### src/rtl/freq_filter_stream.sv
// rtl/freq_filter_stream.sv - per-bin signed gain filter on a complex bin stream, double-buffered gains
module freq_filter_stream #(
   parameter int DATA_WIDTH = 16,
   parameter int GAIN_WIDTH = 16,
   parameter int N          = 16,
   localparam int AW        = $clog2(N)
) (
   input  logic                  clk,
   input  logic                  reset_n,
   input  logic [1:0]            mode,
   input  logic                  in_valid,
   output logic                  in_ready,
   input  logic [DATA_WIDTH-1:0] in_real,
   input  logic [DATA_WIDTH-1:0] in_imag,
   input  logic                  cfg_we,
   input  logic [AW-1:0]         cfg_addr,
   input  logic [GAIN_WIDTH-1:0] cfg_gain,
   input  logic                  cfg_commit,
   output logic                  out_valid,
   input  logic                  out_ready,
   output logic [DATA_WIDTH-1:0] out_real,
   output logic [DATA_WIDTH-1:0] out_imag,
   output logic [AW-1:0]         out_bin,
   output logic                  out_last,
   output logic                  frame_done,
   output logic                  commit_busy
);

   localparam int PW = DATA_WIDTH + GAIN_WIDTH;
   localparam logic [GAIN_WIDTH-1:0] GAIN_ONE = GAIN_WIDTH'((64'd1 << (GAIN_WIDTH - 1)) - 64'd1);
   localparam logic signed [PW-1:0]  RND      = PW'(64'd1 << (GAIN_WIDTH - 2));
   localparam logic signed [PW-1:0]  SAT_MAX  = PW'((64'd1 << (DATA_WIDTH - 1)) - 64'd1);
   localparam logic signed [PW-1:0]  SAT_MIN  = ~SAT_MAX;
   localparam logic [AW-1:0]         LAST_BIN = AW'(N - 1);
   localparam logic [1:0]            MODE_BYPASS = 2'b00;
   localparam logic [1:0]            MODE_MASK   = 2'b01;
   localparam logic [1:0]            MODE_GAIN   = 2'b10;

   // Q1.(GW-1) multiply, round half up, saturate to the sample range
   function automatic logic [DATA_WIDTH-1:0] scale(input logic [DATA_WIDTH-1:0] x,
                                                   input logic [GAIN_WIDTH-1:0] g);
      logic signed [PW-1:0] xe;
      logic signed [PW-1:0] ge;
      logic signed [PW-1:0] r;
      xe = PW'($signed(x));
      ge = PW'($signed(g));
      r  = (xe * ge + RND) >>> (GAIN_WIDTH - 1);
      if (r > SAT_MAX)      scale = SAT_MAX[DATA_WIDTH-1:0];
      else if (r < SAT_MIN) scale = SAT_MIN[DATA_WIDTH-1:0];
      else                  scale = r[DATA_WIDTH-1:0];
   endfunction

   logic [GAIN_WIDTH-1:0] shadow_q [N];
   logic [GAIN_WIDTH-1:0] shadow_d [N];
   logic [GAIN_WIDTH-1:0] active_q [N];
   logic [GAIN_WIDTH-1:0] active_d [N];
   logic                  pending_q, pending_d;
   logic [AW-1:0]         bin_q, bin_d;
   logic [1:0]            frame_mode_q, frame_mode_d;

   logic                  s1_valid_q, s1_valid_d;
   logic [DATA_WIDTH-1:0] s1_real_q, s1_real_d;
   logic [DATA_WIDTH-1:0] s1_imag_q, s1_imag_d;
   logic [AW-1:0]         s1_bin_q, s1_bin_d;
   logic [GAIN_WIDTH-1:0] s1_gain_q, s1_gain_d;
   logic [1:0]            s1_mode_q, s1_mode_d;

   logic                  out_valid_q, out_valid_d;
   logic [DATA_WIDTH-1:0] out_real_q, out_real_d;
   logic [DATA_WIDTH-1:0] out_imag_q, out_imag_d;
   logic [AW-1:0]         out_bin_q, out_bin_d;
   logic                  out_last_q, out_last_d;
   logic                  frame_done_q, frame_done_d;

   logic                  accept;
   logic                  copy_en;
   logic [DATA_WIDTH-1:0] res_real, res_imag;

   assign in_ready = !(out_valid_q && !out_ready);
   assign accept   = in_valid && in_ready;
   // Swap only on a frame boundary: idle at bin 0, or as the last bin is taken
   assign copy_en  = pending_q && ((bin_q == '0 && !accept) || (accept && bin_q == LAST_BIN));

   always_comb begin
      res_real = s1_real_q;
      res_imag = s1_imag_q;
      case (s1_mode_q)
         MODE_MASK: begin
            if (s1_gain_q == '0) begin
               res_real = '0;
               res_imag = '0;
            end
         end
         MODE_GAIN: begin
            res_real = scale(s1_real_q, s1_gain_q);
            res_imag = scale(s1_imag_q, s1_gain_q);
         end
         default: ;
      endcase
   end

   always_comb begin
      shadow_d     = shadow_q;
      active_d     = active_q;
      pending_d    = pending_q;
      bin_d        = bin_q;
      frame_mode_d = frame_mode_q;
      s1_valid_d   = s1_valid_q;
      s1_real_d    = s1_real_q;
      s1_imag_d    = s1_imag_q;
      s1_bin_d     = s1_bin_q;
      s1_gain_d    = s1_gain_q;
      s1_mode_d    = s1_mode_q;
      out_valid_d  = out_valid_q;
      out_real_d   = out_real_q;
      out_imag_d   = out_imag_q;
      out_bin_d    = out_bin_q;
      out_last_d   = out_last_q;
      frame_done_d = out_valid_q && out_ready && out_last_q;

      if (cfg_we) shadow_d[cfg_addr] = cfg_gain;
      if (copy_en) active_d = shadow_q;
      pending_d = copy_en ? 1'b0 : (pending_q || cfg_commit);

      if (accept) begin
         bin_d = bin_q + 1'b1;
         if (bin_q == '0) frame_mode_d = mode;
      end

      if (in_ready) begin
         s1_valid_d = accept;
         if (accept) begin
            s1_real_d = in_real;
            s1_imag_d = in_imag;
            s1_bin_d  = bin_q;
            s1_gain_d = active_q[bin_q];
            s1_mode_d = (bin_q == '0) ? mode : frame_mode_q;
         end
         out_valid_d = s1_valid_q;
         if (s1_valid_q) begin
            out_real_d = res_real;
            out_imag_d = res_imag;
            out_bin_d  = s1_bin_q;
            out_last_d = (s1_bin_q == LAST_BIN);
         end
      end
   end

   always_ff @(posedge clk or negedge reset_n) begin
      if (!reset_n) begin
         for (int i = 0; i < N; i++) begin
            shadow_q[i] <= GAIN_ONE;
            active_q[i] <= GAIN_ONE;
         end
         pending_q    <= 1'b0;
         bin_q        <= '0;
         frame_mode_q <= MODE_BYPASS;
         s1_valid_q   <= 1'b0;
         s1_real_q    <= '0;
         s1_imag_q    <= '0;
         s1_bin_q     <= '0;
         s1_gain_q    <= '0;
         s1_mode_q    <= MODE_BYPASS;
         out_valid_q  <= 1'b0;
         out_real_q   <= '0;
         out_imag_q   <= '0;
         out_bin_q    <= '0;
         out_last_q   <= 1'b0;
         frame_done_q <= 1'b0;
      end else begin
         shadow_q     <= shadow_d;
         active_q     <= active_d;
         pending_q    <= pending_d;
         bin_q        <= bin_d;
         frame_mode_q <= frame_mode_d;
         s1_valid_q   <= s1_valid_d;
         s1_real_q    <= s1_real_d;
         s1_imag_q    <= s1_imag_d;
         s1_bin_q     <= s1_bin_d;
         s1_gain_q    <= s1_gain_d;
         s1_mode_q    <= s1_mode_d;
         out_valid_q  <= out_valid_d;
         out_real_q   <= out_real_d;
         out_imag_q   <= out_imag_d;
         out_bin_q    <= out_bin_d;
         out_last_q   <= out_last_d;
         frame_done_q <= frame_done_d;
      end
   end

   assign out_valid   = out_valid_q;
   assign out_real    = out_real_q;
   assign out_imag    = out_imag_q;
   assign out_bin     = out_bin_q;
   assign out_last    = out_last_q;
   assign frame_done  = frame_done_q;
   assign commit_busy = pending_q;

endmodule

### config.mk
export PLATFORM = ihp-sg13g2
export DESIGN_NAME = freq_filter_stream
export DESIGN_NICKNAME = d
export VERILOG_FILES = /design/src/rtl/freq_filter_stream.sv
export SDC_FILE = /design/constraint.sdc
export NUM_CORES = 2
export LEC_CHECK = 0
export ABC_AREA = 1
export BUFFER_PORTS_ARGS = -buffer_cell sg13g2_buf_2
export CAP_MARGIN = 30
export CORE_MARGIN = 17
export CORE_UTILIZATION = 69
export DETAILED_ROUTE_END_ITERATION = 6
export PLACE_DENSITY = 0.89
export SYNTH_ARGS = -nofsm -noshare
export SYNTH_HDL_FRONTEND = slang
export SYNTH_SLANG_ARGS = --single-unit
### constraint.sdc
create_clock -name clk -period 9.3 [get_ports clk]
set_clock_uncertainty 0.2 [all_clocks]
set_input_delay 2.325 -clock clk [delete_from_list [all_inputs] [get_ports clk]]
set_output_delay 2.325 -clock clk [all_outputs]
set_load 0.02 [all_outputs]
# Word level (Yosys, flattened, before mapping)
# Index checks and enable logic that the tools add are counted.
[totals] word_cells=99 reg_bits=613 output_inout_bits=41
[op_classes] add_sub_neg=3 reduce_logical=17 n_lt_le_gt_ge=7 eq_ne=4 n_mul=2 bitwise_logic=3 mux=16
[op_table] op="bitwise mux 256 bit" count=1
[op_table] op="two-way mux 16 bit" count=9
[op_table] op="adder 32 x 16 -> 32 bit, second input constant" count=2
[op_table] op="binary-select mux 16 bit (select 4 bit)" count=1
[op_table] op="demux 16 bit (select 4 bit)" count=1
[op_table] op="multiplier 16 x 16 -> 32 bit" count=2
[op_table] op="case mux 16 bit (2 select lines)" count=2
[op_table] op="greater-than comparator 17 x 16 -> 1 bit, second input constant" count=2
[op_table] op="< comparator 17 x 16 -> 1 bit, second input constant" count=2
[op_table] op="logical NOT 16 bit" count=1
[op_table] op=">= comparator 5 bit, second input constant" count=2
[op_table] op="NOT 4 -> 5 bit" count=2
[op_table] op="== test 4 bit, second input constant" count=2
[op_table] op="logical AND 1 bit" count=8
[op_table] op="< comparator 5 x 1 -> 1 bit, second input constant" count=1
[op_table] op="adder 4 x 1 -> 4 bit, second input constant" count=1
[op_table] op="logical NOT 4 bit" count=1
[op_table] op="AND reduction 2 bit" count=2
[op_table] op="logical NOT 1 bit" count=3
[op_table] op="== test 2 x 1 -> 1 bit, second input constant" count=1
[op_table] op="== test 2 bit, second input constant" count=1
[op_table] op="logical OR 1 bit" count=2
[op_table] op="two-way mux 2 bit" count=1
[op_table] op="two-way mux 1 bit" count=1
[op_table] op="NOT 1 bit" count=1

# Depth between registers and ports, before layout
[logic_depth] depth_word=9 ltp_mapped=59 ltp_nobuf=55

# Least setup slack after synthesis
# Ideal clock, no wire load.
[synth_path] path_type="in2out" startpoint="input port out_ready" endpoint="output port in_ready" path_stages=2 path_buffers=0 path_slack_ns=4.271 arrival_time_ns=2.504 cell_sequence="nor2_1 -> inv_1"
[synth_via] elab_chain_len=3
[synth_rtl] element="start, declared" line_no="20" rtl="input logic out_ready,"
[synth_rtl] element="logical NOT 1 bit" line_no="79" rtl="assign in_ready = !(out_valid_q && !out_ready);"
[synth_rtl] element="logical AND 1 bit" line_no="79"
[synth_rtl] element="logical NOT 1 bit" line_no="79"
[synth_rtl] element="end, declared" line_no="12" rtl="output logic in_ready,"
# Every way passes these cells.

# Worst setup path in the final report
[layout_path] startpoint="register s1_gain_q[14]" endpoint="register out_real_q[0] (netlist: out_real[0])"
[layout_via] elab_chain_len=6
[layout_rtl] element="start, declared" line_no="65" rtl="logic [GAIN_WIDTH-1:0] s1_gain_q, s1_gain_d;"
[layout_rtl] element="start signal, assigned" line_no="180" rtl="s1_gain_q <= s1_gain_d;"
[layout_rtl] element="multiplier 16 x 16 -> 32 bit" line_no="47" rtl="r = (xe * ge + RND) >>> (GAIN_WIDTH - 1);"
[layout_rtl] element="adder 32 x 16 -> 32 bit" line_no="47"
[layout_rtl] element="< comparator 17 x 16 -> 1 bit" line_no="49" rtl="else if (r < SAT_MIN) scale = SAT_MIN[DATA_WIDTH-1:0];"
[layout_rtl] element="two-way mux 16 bit" line_no="49"
[layout_rtl] element="two-way mux 16 bit" line_no="48" rtl="if (r > SAT_MAX) scale = SAT_MAX[DATA_WIDTH-1:0];"
[layout_rtl] element="case mux 16 bit (2 select lines) (*)" line_no="87" rtl="case (s1_mode_q)"
[layout_rtl] element="end signal, assigned" line_no="183" rtl="out_real_q <= out_real_d;"
[layout_rtl] element="end, declared" line_no="69" rtl="logic [DATA_WIDTH-1:0] out_real_q, out_real_d;"
# Mark *: on every way between the ends. The rest lies on a longest branch, timed or not.
# A chain may end at the register's enable or synchronous reset.

==> results.json <==
{
  "postSynthNetCount": 6505,
  "critical_path.startpoint_type": "flip-flop",
  "hold_buffers": 0,
  "maxSlewHeadroom_pct": 78.1,
  "ctsResizeCount": 0,
  "hp-class": "flip-flop to flip-flop",
  "first_pass_grt_wire_length_mm": 287,
  "slowest_delay_ns": 0.28,
  "cp.arrival_ns": 5.65,
  "hpwl_mm": 139,
  "synth.yosys.seq_area_share_pct": 34.8,
  "clock_tree.htree_level_count": 4,
  "synth.avg_cell_area_um2": 13.3,
  "grt.overflow.total": 0,
  "endpoint_kind": "flip-flop",
  "route.detailed.wl_per_inst_um": 27.7,
  "largest_net_degree_at_the_start_of_global_routing": 17,
  "numCtsBuffers": 94,
  "drv_fanout": 1,
  "min_from": "shadow_q[224]",
  "chipHeight_um": 387,
  "clock-root-buffer": "sg13g2_buf_16",
  "min_period_ns": 5.62,
  "final_net_count": 6809,
  "fp.dieW_um": 387,
  "fp.coreArea_um2": 123000,
  "pre_antenna_drt_iters": 5,
  "layout.filler_cells": 5214,
  "remaining_drc_errors": 0,
  "compound_cell_area_share_of_the_yosys_netlist_pct": 13.7,
  "yosys.area_share.xor_xnor_pct": 16.7,
  "detail_route.wirelength_mm": 187,
  "worst_ep_required_time_ns": 9.32,
  "drt-vias-per-instance": 6.59,
  "cts.reportedPaths.clkPinSlew_ns": 0.03,
  "violations": "max-fanout violations",
  "final-seq-area_um2": 29900,
  "timing.rr.end": "out_real[0]",
  "synth_simple_gate_area_share_pct": 23.5,
  "rr_startpoint": "s1_gain_q[14]",
  "setup_total_negative_slack_ns": 0,
  "yosys_register_bits": 611,
  "path_class": "flip-flop to flip-flop",
  "synth_cells": 6445,
  "synth.yosys.warnings": 1,
  "synthToLayoutAreaGrowth_pct": 4.96,
  "drv_cap": 0,
  "holdPathEnd": "shadow_q[224]",
  "detailedRoute.firstIterationViolations": 3857,
  "clk-insertion-delay-late_ns": 0.34,
  "num_antenna_cells": 0,
  "detailroute.via_count": 44500,
  "hold_fails_final_rpt": 0,
  "status": "finished, violations left",
  "ff2ff_path_depth": 39,
  "finalCritPeriodShare_pct": 60.5,
  "timing.fmax_mhz": 178,
  "ctsLongestPathBuffers": 3,
  "clock_tree_from_tritoncts": "built",
  "hold-path-cell-count": 2,
  "crit_path_top_delay_cell": "sg13g2_dfrbpq_1",
  "post_cts.repair.setup_buffers": 0,
  "tritoncts_num_sinks": 611,
  "io_pins": 101,
  "drt.antenna.violating_nets": 0,
  "max_transition_viols_final": 0,
  "crit_path_max_fanout": 8,
  "setup_viol": 0,
  "unrepaired_setup_endpoints_after_global_routing": "false",
  "buffer_ports.inserted": 100,
  "synth.distinct_cells": 39,
  "synth_comb_area_leader": "simple AND/OR/NAND/NOR gates",
  "groute.usage.overall_pct": 15.8,
  "worst-slew-pin-transition_ns": 0.548,
  "ff2ff_setup_slack_ns": 3.68,
  "yosys-mux-area-fraction_pct": 1.86,
  "cell_row_count": 92,
  "full_die_area_um2": 150000,
  "multi_input_area_um2": 48000,
  "post-route-util_pct": 73.7,
  "final_wtd_congestion": 0.505,
  "proportion_of_layout_cells_with_a_drive_suffix_above_1_pct": 5.09,
  "well_tap_count": 0,
  "initial_core_utilization_pct": 70.2,
  "grt_antenna_before_repair": 0,
  "grt_pass1_vias": 41000,
  "post_syn_area_um2": 86000
}
[worst max-delay path, delay by kind of cell (launching register included)]
family                    cells  cell delay (ns)
and+or+nand+nor              22             1.90
buffers and inverters         5             1.10
xor gates and xnor gates     12             2.02
DFF                           1             0.28
[sequential cells by signal, summed over array words and instances (netlist names), 2 cells and up]
register / count
frame_mode_q: 2
s1_gain_q: 16
s1_bin_q: 4
out_imag: 16
bin_q: 4
s1_real_q: 16
s1_imag_q: 16
active_q: 256
out_real: 16
shadow_q: 256
out_bin: 4
[logic make-up (layout without fill, tap and decap cells)]
| family | after synthesis | after routing |
|---|---|---|
| AND/OR/NAND/NOR | 2554 | 2554 |
| AO/OA/AOI/OAI | 1205 | 1205 |
| multiplexers | 88 | 88 |
| XOR/XNOR | 988 | 988 |
| flip-flops | 611 | 611 |
| buffers and inverters | 999 | 1306 |
[area by class of cell]
type / count / area share (%)
timing repair buffer: 597 / 5.00
sequential: 611 / 33.2
clock inverter: 1 / 0.00804
inverter: 610 / 3.76
clock buffer: 98 / 4.90
multi-input combinational: 4835 / 53.2
[through the flow]
step                setup slack, ns  instances  hold slack, ns  cell area [um2]
CTS                            3.76       6752          0.0545            90300
detailed placement             3.88       6653          0.0796            85800
global route                   3.25       6752          0.0879            90300
floorplan                      4.27       6445          0.0676            86000
global placement               4.13       6653          0.0763            85800
finish                         3.68       6752          0.0866            90300
[cell usage after synthesis, drive strengths merged]
library cell / number / area, um2
a21o: 132 / 1680
nor2b: 121 / 1120
and2: 132 / 1200
nand3b: 8 / 102
buf: 385 / 4620
nand2b: 122 / 1120
inv: 610 / 3390
xor2: 438 / 6360
a22oi: 97 / 1050
nand2: 1290 / 9770
nand3: 194 / 1760
mux2: 88 / 1600
nor4: 10 / 109
or2: 9 / 83.5
dlygate4sd2: 4 / 58.1
nand4: 7 / 76.2
o21ai: 342 / 3100
and3: 2 / 25.4
nor3: 43 / 390
dfrbpq: 611 / 29900
a221oi: 34 / 494
xnor2: 550 / 7980
nor2: 616 / 4500
a21oi: 600 / 5470
[layer usage]
metal | track usage, % | vias to the layer above | routed length [um]
Metal5 | 0.0455 | - | 459
Metal3 | 21.6 | 2891 | 71700
Metal1 | - | 21500 | -
Metal4 | 1.74 | 59 | 21200
Metal2 | 41.9 | 20100 | 94000
[layout by cell type (no fill, tap or decap), types with 6 or more instances in the layout]
cell type and n:
sg13g2_nand2_1 1178, sg13g2_dfrbpq_1 611, sg13g2_nor2_1 609, sg13g2_inv_1 599, sg13g2_a21oi_1 595, sg13g2_xnor2_1 550
sg13g2_buf_1 497, sg13g2_xor2_1 438, sg13g2_o21ai_1 342, sg13g2_nand3_1 194, sg13g2_and2_1 132, sg13g2_a21o_1 132
sg13g2_nand2b_1 119, sg13g2_nor2b_1 116, sg13g2_nand2_2 112, sg13g2_buf_2 100, sg13g2_a22oi_1 97, sg13g2_buf_16 97
sg13g2_mux2_1 87, sg13g2_nor3_1 43, sg13g2_a221oi_1 34, sg13g2_nor4_1 10, sg13g2_nand3b_1 8, sg13g2_or2_1 8
sg13g2_nand4_1 7, sg13g2_nor2_2 7, sg13g2_inv_2 6
[how the worst max path moves through the flow]
stage	from	end	slack (ns)	cells past startpoint
6_report	s1_gain_q[14]	out_real[0]	3.68	39
5_1_grt	s1_gain_q[2]	out_real[0]	3.25	52
4_1_cts	s1_gain_q[14]	out_real[0]	3.76	39
3_5_place_dp	s1_gain_q[14]	out_real[3]	3.88	39
3_3_place_gp	s1_gain_q[6]	out_imag[3]	4.13	45
2_1_floorplan	out_ready	in_ready	4.27	2
Power is left out: the tool's default activity adds up to more than one toggle a clock period on the data nets, which glitch-free logic cannot reach.
